## src/rtl/bldc_hall_emulator.sv

```systemverilog
// ---------------------------------------------------------------------------
// bldc_hall_emulator
//
// Closed-loop BLDC motor / Hall-sensor emulator. It watches the six-switch
// phase drive of a commutation driver and returns the Hall code the driver
// expects. The rotor advances one sector per step_ticks cycles of effective
// (PWM-on, correctly commutated) drive.
//
// Optional build macro:
//   BLDC_HALL_EMU_GLITCH_EN - when defined, each sector step makes
//   hall_values bounce between the old and new codes for glitch_cycles
//   cycles before settling on the new code.
//
// Parameters:
//   clk_freq_hz    sys_clk frequency (documentation only)
//   counter_width  width of step accumulator, stall counter, step_count
//   init_sector    rotor sector after reset (0..5)
//   glitch_cycles  Hall bounce length in cycles (glitch build only)
//
// Ports:
//   sys_clk        system clock
//   reset_n        asynchronous active-low reset
//   phase_enable   [5:3] A/B/C high-side, [2:0] A/B/C low-side (async)
//   pwm_out        PWM-gated switch states, same layout (async)
//   enable         emulator enable
//   step_ticks     effective cycles per sector step (0 behaves as 1)
//   stall_limit    wrong-vector cycles before stall (0 disables stall)
//   fault_clear    single-cycle pulse clearing a latched fault
//   hall_values    emulated Hall code {H3,H2,H1}
//   fault_n        shoot-through fault, active low
//   overcurrent_n  stall overcurrent, active low
//   sector         true rotor sector 0..5
//   step_count     signed, wrapping count of sector steps
//   emu_state      0 IDLE, 1 RUN, 2 STALL, 3 FAULT
// ---------------------------------------------------------------------------
module bldc_hall_emulator #(
    parameter int unsigned clk_freq_hz   = 54_000_000,
    parameter int          counter_width = 32,
    parameter int          init_sector   = 0,
    parameter int          glitch_cycles = 8
) (
    input  logic                     sys_clk,
    input  logic                     reset_n,
    input  logic [5:0]               phase_enable,
    input  logic [5:0]               pwm_out,
    input  logic                     enable,
    input  logic [counter_width-1:0] step_ticks,
    input  logic [counter_width-1:0] stall_limit,
    input  logic                     fault_clear,
    output logic [2:0]               hall_values,
    output logic                     fault_n,
    output logic                     overcurrent_n,
    output logic [2:0]               sector,
    output logic [counter_width-1:0] step_count,
    output logic [1:0]               emu_state
);

    typedef enum logic [1:0] {
        ST_IDLE  = 2'd0,
        ST_RUN   = 2'd1,
        ST_STALL = 2'd2,
        ST_FAULT = 2'd3
    } emu_state_t;

    localparam logic [2:0]               INIT_SECTOR = 3'(init_sector);
    localparam logic [counter_width-1:0] ONE         = {{(counter_width-1){1'b0}}, 1'b1};
    localparam logic [counter_width:0]   ONE_W       = {{counter_width{1'b0}}, 1'b1};

    // Elaboration-time sanity check of the configuration.
    if (init_sector < 0 || init_sector > 5 || clk_freq_hz == 0 || glitch_cycles < 0) begin : g_param_check
        $error("bldc_hall_emulator: illegal parameter value");
    end

    function automatic logic [2:0] hall_code(input logic [2:0] s);
        case (s)
            3'd0:    hall_code = 3'b001;
            3'd1:    hall_code = 3'b011;
            3'd2:    hall_code = 3'b010;
            3'd3:    hall_code = 3'b110;
            3'd4:    hall_code = 3'b100;
            3'd5:    hall_code = 3'b101;
            default: hall_code = 3'b000;
        endcase
    endfunction

    // ------------------------------------------------------------------
    // 2-FF synchronisers. Only the high-side PWM bits gate the drive, the
    // low-side PWM bits are carried through but not decoded.
    // ------------------------------------------------------------------
    logic [5:0] pe_meta, pe_sync;
    logic [5:0] pwm_meta, pwm_sync;

    // NOTE: sequential state is always assigned with <= so every register
    // samples the pre-edge values of the others, exactly like flip-flops.
    always_ff @(posedge sys_clk or negedge reset_n) begin
        if (!reset_n) begin
            pe_meta  <= '0;
            pe_sync  <= '0;
            pwm_meta <= '0;
            pwm_sync <= '0;
        end else begin
            pe_meta  <= phase_enable;
            pe_sync  <= pe_meta;
            pwm_meta <= pwm_out;
            pwm_sync <= pwm_meta;
        end
    end

    wire unused_pwm_lo = ^pwm_sync[2:0];

    // ------------------------------------------------------------------
    // Drive decode
    // ------------------------------------------------------------------
    logic [2:0] drv_hi, drv_lo;
    logic       shoot, coast, vec_valid, effective;
    logic [2:0] vec_idx, rev_idx;
    logic       match_fwd, match_rev, vec_wrong;

    assign drv_hi    = pe_sync[5:3];
    assign drv_lo    = pe_sync[2:0];
    assign shoot     = |(drv_hi & drv_lo);
    assign coast     = (pe_sync == 6'd0);
    assign vec_valid = $onehot(drv_hi) && $onehot(drv_lo) && (drv_hi != drv_lo);
    assign effective = vec_valid && (|(pwm_sync[5:3] & drv_hi));

    always_comb begin
        case ({drv_hi, drv_lo})
            6'b100_010: vec_idx = 3'd0;  // A+ B-
            6'b100_001: vec_idx = 3'd1;  // A+ C-
            6'b010_001: vec_idx = 3'd2;  // B+ C-
            6'b010_100: vec_idx = 3'd3;  // B+ A-
            6'b001_100: vec_idx = 3'd4;  // C+ A-
            6'b001_010: vec_idx = 3'd5;  // C+ B-
            default:    vec_idx = 3'd0;
        endcase
    end

    // Reverse rotation is driven by the vector half a turn away.
    assign rev_idx   = (sector >= 3'd3) ? (sector - 3'd3) : (sector + 3'd3);
    assign match_fwd = vec_valid && (vec_idx == sector);
    assign match_rev = vec_valid && (vec_idx == rev_idx);
    assign vec_wrong = vec_valid && !match_fwd && !match_rev;

    // ------------------------------------------------------------------
    // State machine and step accumulator
    // ------------------------------------------------------------------
    emu_state_t                 state, state_next;
    logic [counter_width-1:0]   acc, acc_next, acc_base;
    logic [counter_width-1:0]   stall_cnt, stall_next;
    logic                       last_rev, last_rev_next;
    logic [counter_width:0]     ticks_eff, acc_inc, stall_inc;
    logic                       step_en, step_rev;
    logic [2:0]                 sector_step, sector_next;

    assign ticks_eff = (step_ticks == '0) ? ONE_W : {1'b0, step_ticks};
    // A direction change restarts accumulation from zero.
    assign acc_base  = (match_rev != last_rev) ? '0 : acc;
    assign acc_inc   = {1'b0, acc_base} + ONE_W;
    assign stall_inc = {1'b0, stall_cnt} + ONE_W;

    // NOTE: every signal driven here gets a default first, so no path
    // leaves it unassigned and no latch is inferred.
    always_comb begin
        state_next    = state;
        acc_next      = acc;
        stall_next    = stall_cnt;
        last_rev_next = last_rev;
        step_en       = 1'b0;
        step_rev      = 1'b0;

        if (shoot) begin
            state_next = ST_FAULT;
        end else begin
            case (state)
                ST_IDLE: begin
                    acc_next   = '0;
                    stall_next = '0;
                    if (enable) state_next = ST_RUN;
                end
                ST_RUN: begin
                    if (!enable) begin
                        state_next = ST_IDLE;
                    end else if (match_fwd || match_rev) begin
                        stall_next = '0;
                        if (effective) begin
                            last_rev_next = match_rev;
                            if (acc_inc >= ticks_eff) begin
                                step_en  = 1'b1;
                                step_rev = match_rev;
                                acc_next = '0;
                            end else begin
                                acc_next = acc_inc[counter_width-1:0];
                            end
                        end
                    end else if (vec_wrong) begin
                        stall_next = stall_inc[counter_width-1:0];
                        if ((stall_limit != '0) && (stall_inc >= {1'b0, stall_limit}))
                            state_next = ST_STALL;
                    end
                end
                ST_STALL: begin
                    if (!enable) begin
                        state_next = ST_IDLE;
                    end else if (coast || match_fwd || match_rev) begin
                        state_next = ST_RUN;
                        stall_next = '0;
                    end
                end
                ST_FAULT: begin
                    // Shoot-through is already known absent on this branch.
                    if (fault_clear) state_next = ST_IDLE;
                end
                default: state_next = ST_IDLE;
            endcase
        end
    end

    always_comb begin
        if (step_rev) sector_step = (sector == 3'd0) ? 3'd5 : (sector - 3'd1);
        else          sector_step = (sector == 3'd5) ? 3'd0 : (sector + 3'd1);
    end

    assign sector_next = step_en ? sector_step : sector;

    always_ff @(posedge sys_clk or negedge reset_n) begin
        if (!reset_n) begin
            state         <= ST_IDLE;
            acc           <= '0;
            stall_cnt     <= '0;
            last_rev      <= 1'b0;
            sector        <= INIT_SECTOR;
            step_count    <= '0;
            fault_n       <= 1'b1;
            overcurrent_n <= 1'b1;
        end else begin
            state         <= state_next;
            acc           <= acc_next;
            stall_cnt     <= stall_next;
            last_rev      <= last_rev_next;
            sector        <= sector_next;
            if (step_en)
                step_count <= step_rev ? (step_count - ONE) : (step_count + ONE);
            fault_n       <= (state_next != ST_FAULT);
            overcurrent_n <= (state_next != ST_STALL);
        end
    end

    assign emu_state = state;

    // ------------------------------------------------------------------
    // Hall output
    // ------------------------------------------------------------------
`ifdef BLDC_HALL_EMU_GLITCH_EN
    localparam int GW = (glitch_cycles < 2) ? 1 : $clog2(glitch_cycles + 1);
    localparam logic [GW-1:0] BOUNCE_LOAD = (glitch_cycles > 0) ? GW'(glitch_cycles - 1) : '0;

    logic [GW-1:0] bounce_cnt;
    logic [2:0]    bounce_old;

    // The first bounce cycle shows the new code, then it alternates with
    // the code that was on the pins when the step arrived.
    always_ff @(posedge sys_clk or negedge reset_n) begin
        if (!reset_n) begin
            hall_values <= hall_code(INIT_SECTOR);
            bounce_old  <= hall_code(INIT_SECTOR);
            bounce_cnt  <= '0;
        end else if (step_en) begin
            bounce_old  <= hall_values;
            hall_values <= hall_code(sector_step);
            bounce_cnt  <= BOUNCE_LOAD;
        end else if (bounce_cnt != '0) begin
            bounce_cnt  <= bounce_cnt - GW'(1);
            hall_values <= (hall_values == hall_code(sector)) ? bounce_old : hall_code(sector);
        end else begin
            hall_values <= hall_code(sector);
        end
    end
`else
    always_ff @(posedge sys_clk or negedge reset_n) begin
        if (!reset_n) hall_values <= hall_code(INIT_SECTOR);
        else          hall_values <= hall_code(sector_next);
    end
`endif

endmodule

```

## config.mk

```make
export PLATFORM = asap7
export DESIGN_NAME = bldc_hall_emulator
export DESIGN_NICKNAME = d
export VERILOG_FILES = /design/src/rtl/bldc_hall_emulator.sv
export SDC_FILE = /design/constraint.sdc
export NUM_CORES = 1
export LEC_CHECK = 0
export ABC_AREA = 0
export BUFFER_PORTS_ARGS = -buffer_cell BUFx4_ASAP7_75t_R
export CAP_MARGIN = 0
export CORE_ASPECT_RATIO = 0.5
export CORE_MARGIN = 1.5
export CORE_UTILIZATION = 40
export CORNER = TC
export DETAILED_ROUTE_END_ITERATION = 8
export GPL_TIMING_DRIVEN = 0
export HOLD_SLACK_MARGIN = 6.0
export PLACE_DENSITY_LB_ADDON = 0.08
export SYNTH_ARGS = -nofsm -noshare
export SYNTH_HDL_FRONTEND = slang
export SYNTH_SLANG_ARGS = --single-unit
```

## constraint.sdc

```tcl
# times in ps, capacitances in fF
create_clock -name sys_clk -period 3000 [get_ports sys_clk]
set_input_delay 300 -clock sys_clk [delete_from_list [all_inputs] [get_ports sys_clk]]
set_output_delay 300 -clock sys_clk [all_outputs]
set_load 2 [all_outputs]
```

=== Word level (Yosys, flattened, before mapping) ===
Cells that the tools add are included.

* Add/sub/neg operators: 12
* Multipliers: 0
* Divide/modulo/power cells: 0
* Order comparisons: 3
* Eq/ne operators: 28
* Shift-type cells: 0
* Multiplexer cells: 43
* Bitwise gates (word level): 3
* Reductions and logical operators: 26

{| class="wikitable"
|+ Operator list
! operator !! count
|-
| $mux W32 || 12
|-
| $pmux W32 S3 || 1
|-
| $add A32 B1 Y33 const B || 2
|-
| $ge A33 B32 Y1 || 2
|-
| $pmux W32 S2 || 1
|-
| $add A32 B1 Y32 const B || 1
|-
| $logic_not A32 Y1 || 1
|-
| $reduce_bool A32 Y1 || 1
|-
| $sub A32 B1 Y32 const B || 1
|-
| $mux W2 || 9
|-
| $pmux W3 S6 || 1
|-
| $mux W3 || 5
|-
| $pmux W3 S5 || 1
|-
| $ne A2 B2 Y1 const B || 7
|-
| $eq A6 B4 Y1 const B || 2
|-
| $eq A6 B5 Y1 const B || 2
|-
| $mux W1 || 12
|-
| $reduce_and A5 Y1 || 2
|-
| $eq A3 B3 Y1 const B || 3
|-
| $logic_and A1 B1 Y1 || 8
|-
| $pmux W2 S4 || 1
|-
| $and A3 B3 Y3 || 2
|-
| $eq A2 B1 Y1 const B || 3
|-
| $eq A3 B2 Y1 const B || 2
|-
| 24 further kinds || 33
|}

* Flip-flop bits (word level): 131
* Latch bits: 0
* Memory bits (writable): 0
* ROM bits: 0
* Output and inout bits: 42
* Word-level logic and storage cells: 128
* Memories kept: 0

=== Logic depth before layout (Yosys ltp) ===
Gate-level depths: netlist of the first run.

* Word-level depth: 20
* Depth in mapped cells: 32

=== Least setup slack after synthesis of the first run ===
Ideal clock, no wire load.

* Path kind: in2reg
* Start: input port step_ticks[2]
* End: register step_count[30]
* Library setup time: 18.9 ps
* Arrival: 1031.1 ps
* Required time: 2981.1 ps
* Slack: 1950.0 ps
* Stages on the path: 25
* Path through: OR4x1 > OR5x1 > OR4x1 > AO22x1 > AO21x1 > AO222x2 > AO211x2 > AO21x1 > AND5x1 > AOI211x1 > OA211x2 > AO21x1 > BUFx6f > INVx1 > BUFx3 > FAx1 > AND5x1 > AND2x2 > AO21x1 > AO22x1 > OAI22x1 > AND4x1 > OR4x1 > AO21x1 > XNOR2x2

* Longest elaborated chain between the ends: 10
* Elaborated cells on any way between the ends: 16
* Those cells by class: 1 x order compare; 14 x mux; 1 x reduce/logical

{| class="wikitable"
|+ RTL lines
! element !! RTL line !! RTL
|-
| from (decl) || 47 || <nowiki>input logic [counter_width-1:0] step_ticks,</nowiki>
|-
| $logic_not A32 Y1 || 155 || <nowiki>assign ticks_eff = (step_ticks == '0) ? ONE_W : {1'b0, step_ticks};</nowiki>
|-
| $mux W32 (*) || 155 ||
|-
| $ge A33 B32 Y1 (*) || 187 || <nowiki>if (acc_inc >= ticks_eff) begin</nowiki>
|-
| $mux W1 || 187 ||
|-
| $mux W1 || 185 || <nowiki>if (effective) begin</nowiki>
|-
| $mux W1 || 183 || <nowiki>end else if (match_fwd || match_rev) begin</nowiki>
|-
| $mux W1 || 181 || <nowiki>if (!enable) begin</nowiki>
|-
| $mux W1 || 174 || <nowiki>case (state)</nowiki>
|-
| $mux W1 || 171 || <nowiki>if (shoot) begin</nowiki>
|-
| $mux W32 || 242 || <nowiki>step_count <= step_rev ? (step_count - ONE) : (step_count + ONE);</nowiki>
|-
| to (signal assigned) || 242 ||
|-
| to (decl) || 54 || <nowiki>output logic [counter_width-1:0] step_count,</nowiki>
|}

Mark *: on every way between the ends. The rest lies on a longest branch, timed or not.
A chain may end at the register's enable or synchronous reset.

=== Worst setup path after layout of the first run ===
* Start: register pe_sync[1]
* End: register step_count[28]

* Longest elaborated chain between the ends: 17
* Elaborated cells on any way between the ends: 37
* Those cells by class: 3 x add/sub; 1 x order compare; 10 x eq/ne; 15 x mux; 1 x bitwise; 7 x reduce/logical

{| class="wikitable"
|+ RTL lines
! element !! RTL line !! RTL
|-
| from (decl) || 90 || <nowiki>logic [5:0] pe_meta, pe_sync;</nowiki>
|-
| from (signal assigned) || 103 || <nowiki>pe_sync <= pe_meta;</nowiki>
|-
| $add A1 B1 Y2 (not written as such) || 123 || <nowiki>assign vec_valid = $onehot(drv_hi) && $onehot(drv_lo) && (drv_hi != drv_lo);</nowiki>
|-
| $add A2 B1 Y2 (not written as such) || 123 ||
|-
| $eq A2 B1 Y1 || 123 ||
|-
| $logic_and A1 B1 Y1 (2 in a row) || 123 ||
|-
| $logic_and A1 B1 Y1 || 141 || <nowiki>assign match_rev = vec_valid && (vec_idx == rev_idx);</nowiki>
|-
| $ne A1 B1 Y1 || 157 || <nowiki>assign acc_base = (match_rev != last_rev) ? '0 : acc;</nowiki>
|-
| $mux W32 || 157 ||
|-
| $add A32 B1 Y33 || 158 || <nowiki>assign acc_inc = {1'b0, acc_base} + ONE_W;</nowiki>
|-
| $ge A33 B32 Y1 || 187 ||
|-
| $mux W1 || 187 ||
|-
| $mux W1 || 185 ||
|-
| $mux W1 || 183 ||
|-
| $mux W1 || 181 ||
|-
| $mux W1 || 174 ||
|-
| $mux W1 || 171 ||
|-
| $mux W32 || 242 ||
|}

Parallel ways exist; a longest one is shown, timed or not.

==> impl_metrics.py, run 1 <==
metrics = {
    "worst_setup_path": {
        "cp_slowest_stage_delay_ps": 64,
        "crit_start": "pe_sync[1]",
        "setup.worst_path.end_class": "register",
        "cpMaxStageDelayCell": "OR5x1",
        "critical_path_class": "reg2reg",
        "r2r-start": "pe_sync[1]",
        "path_max_fanout": 10,
        "worstPathArrival_ps": 1235,
        "crit_required_ps": 3055,
        "startpoint_type": "register",
    },
    "route": {
        "drt_iter0_drc": 365,
        "vias": 14770,
        "detail_route.wirelength.m2_um": 1845,
        "routed_wl_um": 4689,
        "routed_via_density": 8.307,
        "drtPass1Iterations": 4,
        "wire_per_inst_um": 2.637,
        "dr_wl_m3_um": 2276,
        "dr_wl_m4_um": 380,
        "antenna_left": 0,
        "drc": 0,
    },
    "worst_hold_path": {
        "hp-start": "pe_meta[3]",
        "hp-class": "reg2reg",
    },
    "power_and_ir_drop": {
        "powerDensity_nw_per_um2": 842.1,
        "leakagePower_nw": 180.3,
        "ir_worst_vdd_uv": 497.3,
    },
    "run": {
        "maxCapViolCount": 0,
    },
    "timing": {
        "rsz0062_at_grt": "false",
        "period_minus_slack_ps": 1180,
        "tns_ps": 0,
        "finClkSkew_ps": 7.917,
        "relSlewSlack_pct": 62.63,
        "worst_pin_slew_ps": 119.6,
        "hold_viol_final": 0,
        "setup-violations-final": 0,
        "finalCritPeriodShare_pct": 39.35,
        "fmax_ghz": 0.8472,
        "drv_slew": 0,
    },
    "floorplanning": {
        "rows": 53,
        "io_pins": 122,
        "die_w_um": 32.37,
        "dieArea_um2": 572.6,
        "core_um2": 419.6,
        "die_h_um": 17.69,
        "initial_core_util_pct": 41.13,
    },
    "yosys": {
        "syn_area_per_cell_um2": 0.1261,
        "async_flop_share_pct": 100.0,
        "synthesis.area_um2": 172.6,
        "synth_area_leaders": "DFFASRHQNx1 27%, XNOR2x2 7.2%, AO21x1 6.7%",
        "yosysTopAreaCell": "DFFASRHQNx1",
        "synth_cell_types": 50,
        "ys_ff_latch": 125,
        "synthCells": 1369,
        "yosys.area.top_type_share_pct": 27.46,
        "synth_top_flop_cell": "DFFASRHQNx1",
        "synth_seq_area_share_pct": 27.46,
        "yosys_warnings": 1,
    },
    "global_routing": {
        "grt_usage_pct": 9.659,
        "grt_overflow": 0,
        "grt_pass1_vias": 13280,
        "grt_start_max_net_pins": 49,
        "grt_pass1_wl_um": 7179,
    },
    "cells_and_area": {
        "ff_latch_area_um2": 47.39,
        "mostFrequentLayoutCell": "INVx1",
        "fill_cells": 2273,
        "diodes": 0,
        "design_area_um2": 202.0,
        "multi_input_area_um2": 112.0,
        "layout_common_cells": "146 x INVx1, 132 x AO21x1, 125 x DFFASRHQNx1, 125 x TIEHIx1, 118 x BUFx4",
        "final_nets": 1713,
        "syn_to_final_growth_pct": 17.05,
        "drive_gt1_share_pct": 34.16,
    },
    "placement": {
        "portBuffers": 118,
        "post_dp_cell_area_um2": 194.8,
        "hpwl_um": 3579,
        "gp_congestion": 0.6141,
    },
    "cts": {
        "insertion_delay_ps": 82,
        "clk_pin_slew_ps": 13,
        "cts_sinks": 125,
        "root_buffer": "BUFx8",
        "cts_resized": 0,
        "post-cts-setup-buffer-count": 0,
        "cts_hold_buf": 0,
        "cts_tree": "built",
        "htree_levels": 4,
        "cts_buffer_depth": 2,
        "cts_made_buffers": 17,
    },
    "run_status": {
        "outcome": "finished clean",
    },
}
cells in the mapped netlist, types with 3 or more instances:
| master | number |
|---|---|
| AO221x1 | 11 |
| AO211x2 | 6 |
| AOI21x1 | 15 |
| OR5x1 | 27 |
| BUFx4f | 4 |
| OR3x1 | 74 |
| OA211x2 | 24 |
| MAJx2 | 15 |
| OA22x2 | 4 |
| BUFx6f | 6 |
| AO31x2 | 6 |
| AND5x1 | 25 |
| AO21x1 | 132 |
| AND2x2 | 65 |
| OAI22x1 | 31 |
| NAND3x1 | 6 |
| AND2x4 | 3 |
| AOI211x1 | 6 |
| OA222x2 | 5 |
| OA31x2 | 4 |
| OR2x2 | 40 |
| INVx1 | 146 |
| AND4x1 | 54 |
| OR4x1 | 57 |
| BUFx3 | 9 |
| NOR2x1 | 45 |
| AOI22x1 | 9 |
| AO32x1 | 15 |
| AO22x1 | 20 |
| XNOR2x2 | 77 |
| OA21x2 | 65 |
| DFFASRHQNx1 | 125 |
| AND3x1 | 64 |
| BUFx2 | 63 |
| OAI21x1 | 37 |
| NAND2x1 | 45 |
| XNOR2x1 | 7 |
| XOR2x2 | 7 |
where the power goes:
part           total (mW)  internal [mW]  switching, mW
logic              0.0433         0.0232         0.0199
clock network      0.0709         0.0439         0.0270
registers          0.0559         0.0466        0.00935
layout make-up:
cell class | count | share of cell area, %
plain buffers | 82 | 3.328
inverters | 147 | 3.198
clock inverters | 10 | 0.5775
multi-input cells | 1014 | 55.43
well taps | 133 | 1.920
tie cells | 125 | 2.707
flip-flops and latches | 125 | 23.46
repair buffers | 120 | 6.395
clock buffers | 22 | 2.988
through the flow:
stage / worst slack (ps) / utilization, % / hold WS (ps) / cells / power [mW]
after floorplan: 1950 / - / 46.63 / 1493 / 0.08963
after global placement: 1799 / 46.21 / 47.27 / 1744 / 0.09876
after detailed placement: 1802 / 46.42 / 47.77 / 1746 / 0.09959
after CTS: 1832 / 48.14 / 41.85 / 1778 / 0.1708
after global routing: 1791 / 48.14 / 43.19 / 1778 / 0.1755
final: 1820 / 48.14 / 42.93 / 1778 / 0.1701
layer usage:
metal | vias up | track usage [%]
M6 | 0 | 0
M7 | - | 0
M2 | 8339 | 22.51
M4 | 157 | 2.568
M5 | 2 | 2.785
M1 | 5398 | -
M3 | 874 | 19.18
worst paths after layout:
kind / endpoint / slack (ps) / cells past startpoint
worst min register to register: pe_sync[3] / 43 / 1
max in group asynchronous: overcurrent_n / 2577 / 3
worst max register to register: step_count[28] / 1820 / 29
min in group asynchronous: step_count[0] / 240 / 1
worst max-delay path: step_count[28] / 1820 / 29
worst min-delay path: pe_sync[3] / 43 / 1
registers in the layout (all words and copies together) (netlist names):
name / flops
acc: 32
stall_cnt: 32
step_count: 32
pe_meta: 6
pe_sync: 6
hall_values: 3
pwm_meta: 3
pwm_sync: 3
sector: 3
emu_state: 2
fault_n: 1
last_rev: 1
overcurrent_n: 1
critical path: cells and delay by family, from the launching register on:
kind | cells | cell delay (ps)
flops | 1 | 60
compound gates | 8 | 252
buf+inv | 6 | 222
fa+ha+maj | 1 | 48
xor+xnor | 4 | 127
simple gates | 10 | 430
logic make-up after synthesis:
kind of cell / synth area share, %
AND/OR/NAND/NOR: 28.27
AO/OA/AOI/OAI: 26.63
buffers and inverters: 7.638
flip-flops: 27.46
XOR/XNOR: 8.719
adder cells (fa/ha/maj): 1.259
other: 0.02535
Note: power is estimated with default switching activity, not from simulation.
==> run 2: changes to the inputs <==
- clock period: 3000 -> 1030 ps (I/O delays scaled with it)
==> run 2 against run 1 <==
Flip-flop and latch count unchanged. Die area unchanged. Largest power group unchanged. Sequential power increased to 2.9 times the previous value.
==> impl_metrics.py, run 2 (synthesis gave the netlist of run 1 again) <==
metrics = {
    "route": {
        "routed_wl_um": 4685,
        "vias": 14790,
        "drt_iter0_drc": 394,
        "drc": 0,
        "routed_via_density": 8.228,
        "antenna_left": 0,
        "wire_per_inst_um": 2.607,
        "drtPass1Iterations": 4,
    },
    "worst_setup_path": {
        "startpoint_type": "register",
        "path_max_fanout": 19,
        "crit_required_ps": 1101,
        "crit_family": "simple AND/OR/NAND/NOR gates",
        "cp_common_cell": "OR4x1",
        "cp.depth": 30,
        "crit-reg2reg-capture": "step_count[30]",
        "path_buf_inv": 6,
        "reg2reg_slack_ps": 21,
        "crit_start": "pe_sync[2]",
        "reg2regPathDepth": 30,
        "critical_path_class": "reg2reg",
        "r2r-start": "pe_sync[2]",
        "cp_slowest_stage_delay_ps": 62,
        "worstPathArrival_ps": 1080,
        "endpoint": "step_count[30]",
        "setup.worst_path.end_class": "register",
        "cpMaxStageDelayCell": "DFFASRHQNx1",
    },
    "floorplanning": {
        "die_h_um": 17.69,
        "core_um2": 419.6,
        "die_w_um": 32.37,
        "io_pins": 122,
        "dieArea_um2": 572.6,
        "initial_core_util_pct": 41.13,
        "rows": 53,
    },
    "worst_hold_path": {
        "hp-class": "in2reg",
        "holdPathStages": 1,
    },
    "global_routing": {
        "grt_usage_pct": 9.716,
        "grt_start_max_net_pins": 48,
        "grt_overflow": 0,
        "grt_pass1_wl_um": 7258,
        "grt_pass1_vias": 13480,
    },
    "cts": {
        "cts_sinks": 125,
        "htree_levels": 4,
        "cts_buffer_depth": 2,
        "cts_tree": "built",
        "cts_made_buffers": 17,
        "insertion_delay_ps": 81,
        "clk_pin_slew_ps": 13,
        "root_buffer": "BUFx8",
    },
    "timing": {
        "worst_pin_slew_ps": 132.6,
        "hold_viol_final": 0,
        "relSlewSlack_pct": 58.57,
        "finalCritPeriodShare_pct": 97.96,
        "fmax_ghz": 0.9911,
        "setup-violations-final": 0,
        "finClkSkew_ps": 8.354,
        "holdWs_ps": 32.43,
        "tns_ps": 0,
        "period_minus_slack_ps": 1009,
        "drv_slew": 0,
    },
    "run_status": {
        "outcome": "finished clean",
    },
    "power_and_ir_drop": {
        "ir_worst_vdd_uv": 1581,
        "leakagePower_nw": 186.6,
        "powerDensity_nw_per_um2": 2456,
    },
    "placement": {
        "gp_congestion": 0.5856,
        "post-place-cells": 1746,
        "portBuffers": 118,
        "post_dp_cell_area_um2": 194.7,
        "hpwl_um": 3589,
    },
    "cells_and_area": {
        "design_area_um2": 204.4,
        "layout_common_cells": "145 x INVx1, 132 x AO21x1, 125 x DFFASRHQNx1, 125 x TIEHIx1, 118 x BUFx4",
        "mostFrequentLayoutCell": "INVx1",
        "reg.largest.list": "acc (32), stall_cnt (32), step_count (32)",
        "final_cells": 1797,
        "syn_to_final_growth_pct": 18.45,
        "drive_gt1_share_pct": 35.04,
        "final_nets": 1733,
        "fin_util_pct": 48.72,
        "diodes": 0,
    },
    "run": {
        "maxCapViolCount": 0,
    },
}
## run 2: layer usage
layer  track usage [%]  wire length (um)  part of all wire, %
M7                   0                 0                    0
M6                   0                 3                0.064
M5               2.223               132                  2.8
M4               1.951               362                  7.7
M3               19.99              2342                   50
M2               22.91              1845                   39
## run 2: cell type report
class | count | area, um2
well taps | 133 | 3.878
clock buffers | 25 | 6.721
clock inverters | 6 | 0.5540
inverters | 147 | 6.561
fillers | 2263 | 215.2
plain buffers | 81 | 7.115
flip-flops and latches | 125 | 47.39
tie cells | 125 | 5.468
repair buffers | 141 | 14.70
multi-input cells | 1014 | 112.0
## run 2: stage by stage
stage | worst slack (ps) | power (mW)
CTS | 0.1089 | 0.5033
finish | 21.04 | 0.5020
global route | -1.752 | 0.5176
floorplan | 8.177 | 0.2608
detailed placement | -100.6 | 0.2897
global placement | -104.2 | 0.2870
## run 2: power by group
part	total (mW)	switching, mW	internal (mW)	leakage, nW
Clock	0.213	0.0735	0.139	11.1
Combinational	0.126	0.0581	0.0682	155
Sequential	0.163	0.0274	0.136	20.6
## run 2: timing repair
action / CTS / global route
setup buffers: 11 / 10
endpoints found under the setup margin: 11 / 10
pin swaps: 8 / 14
endpoints found under the hold margin: 0 / 0
hold buffers: 0 / 0
resized for setup: 20 / 11
## run 2: worst min path at each step
stage / startpoint / end
after global routing: phase_enable[2] / pe_meta[2]
after global placement: pe_meta[4] / pe_sync[4]
after floorplan: pe_meta[0] / pe_sync[0]
after detailed placement: pe_meta[5] / pe_sync[5]
final: phase_enable[5] / pe_meta[5]
after CTS: phase_enable[2] / pe_meta[2]
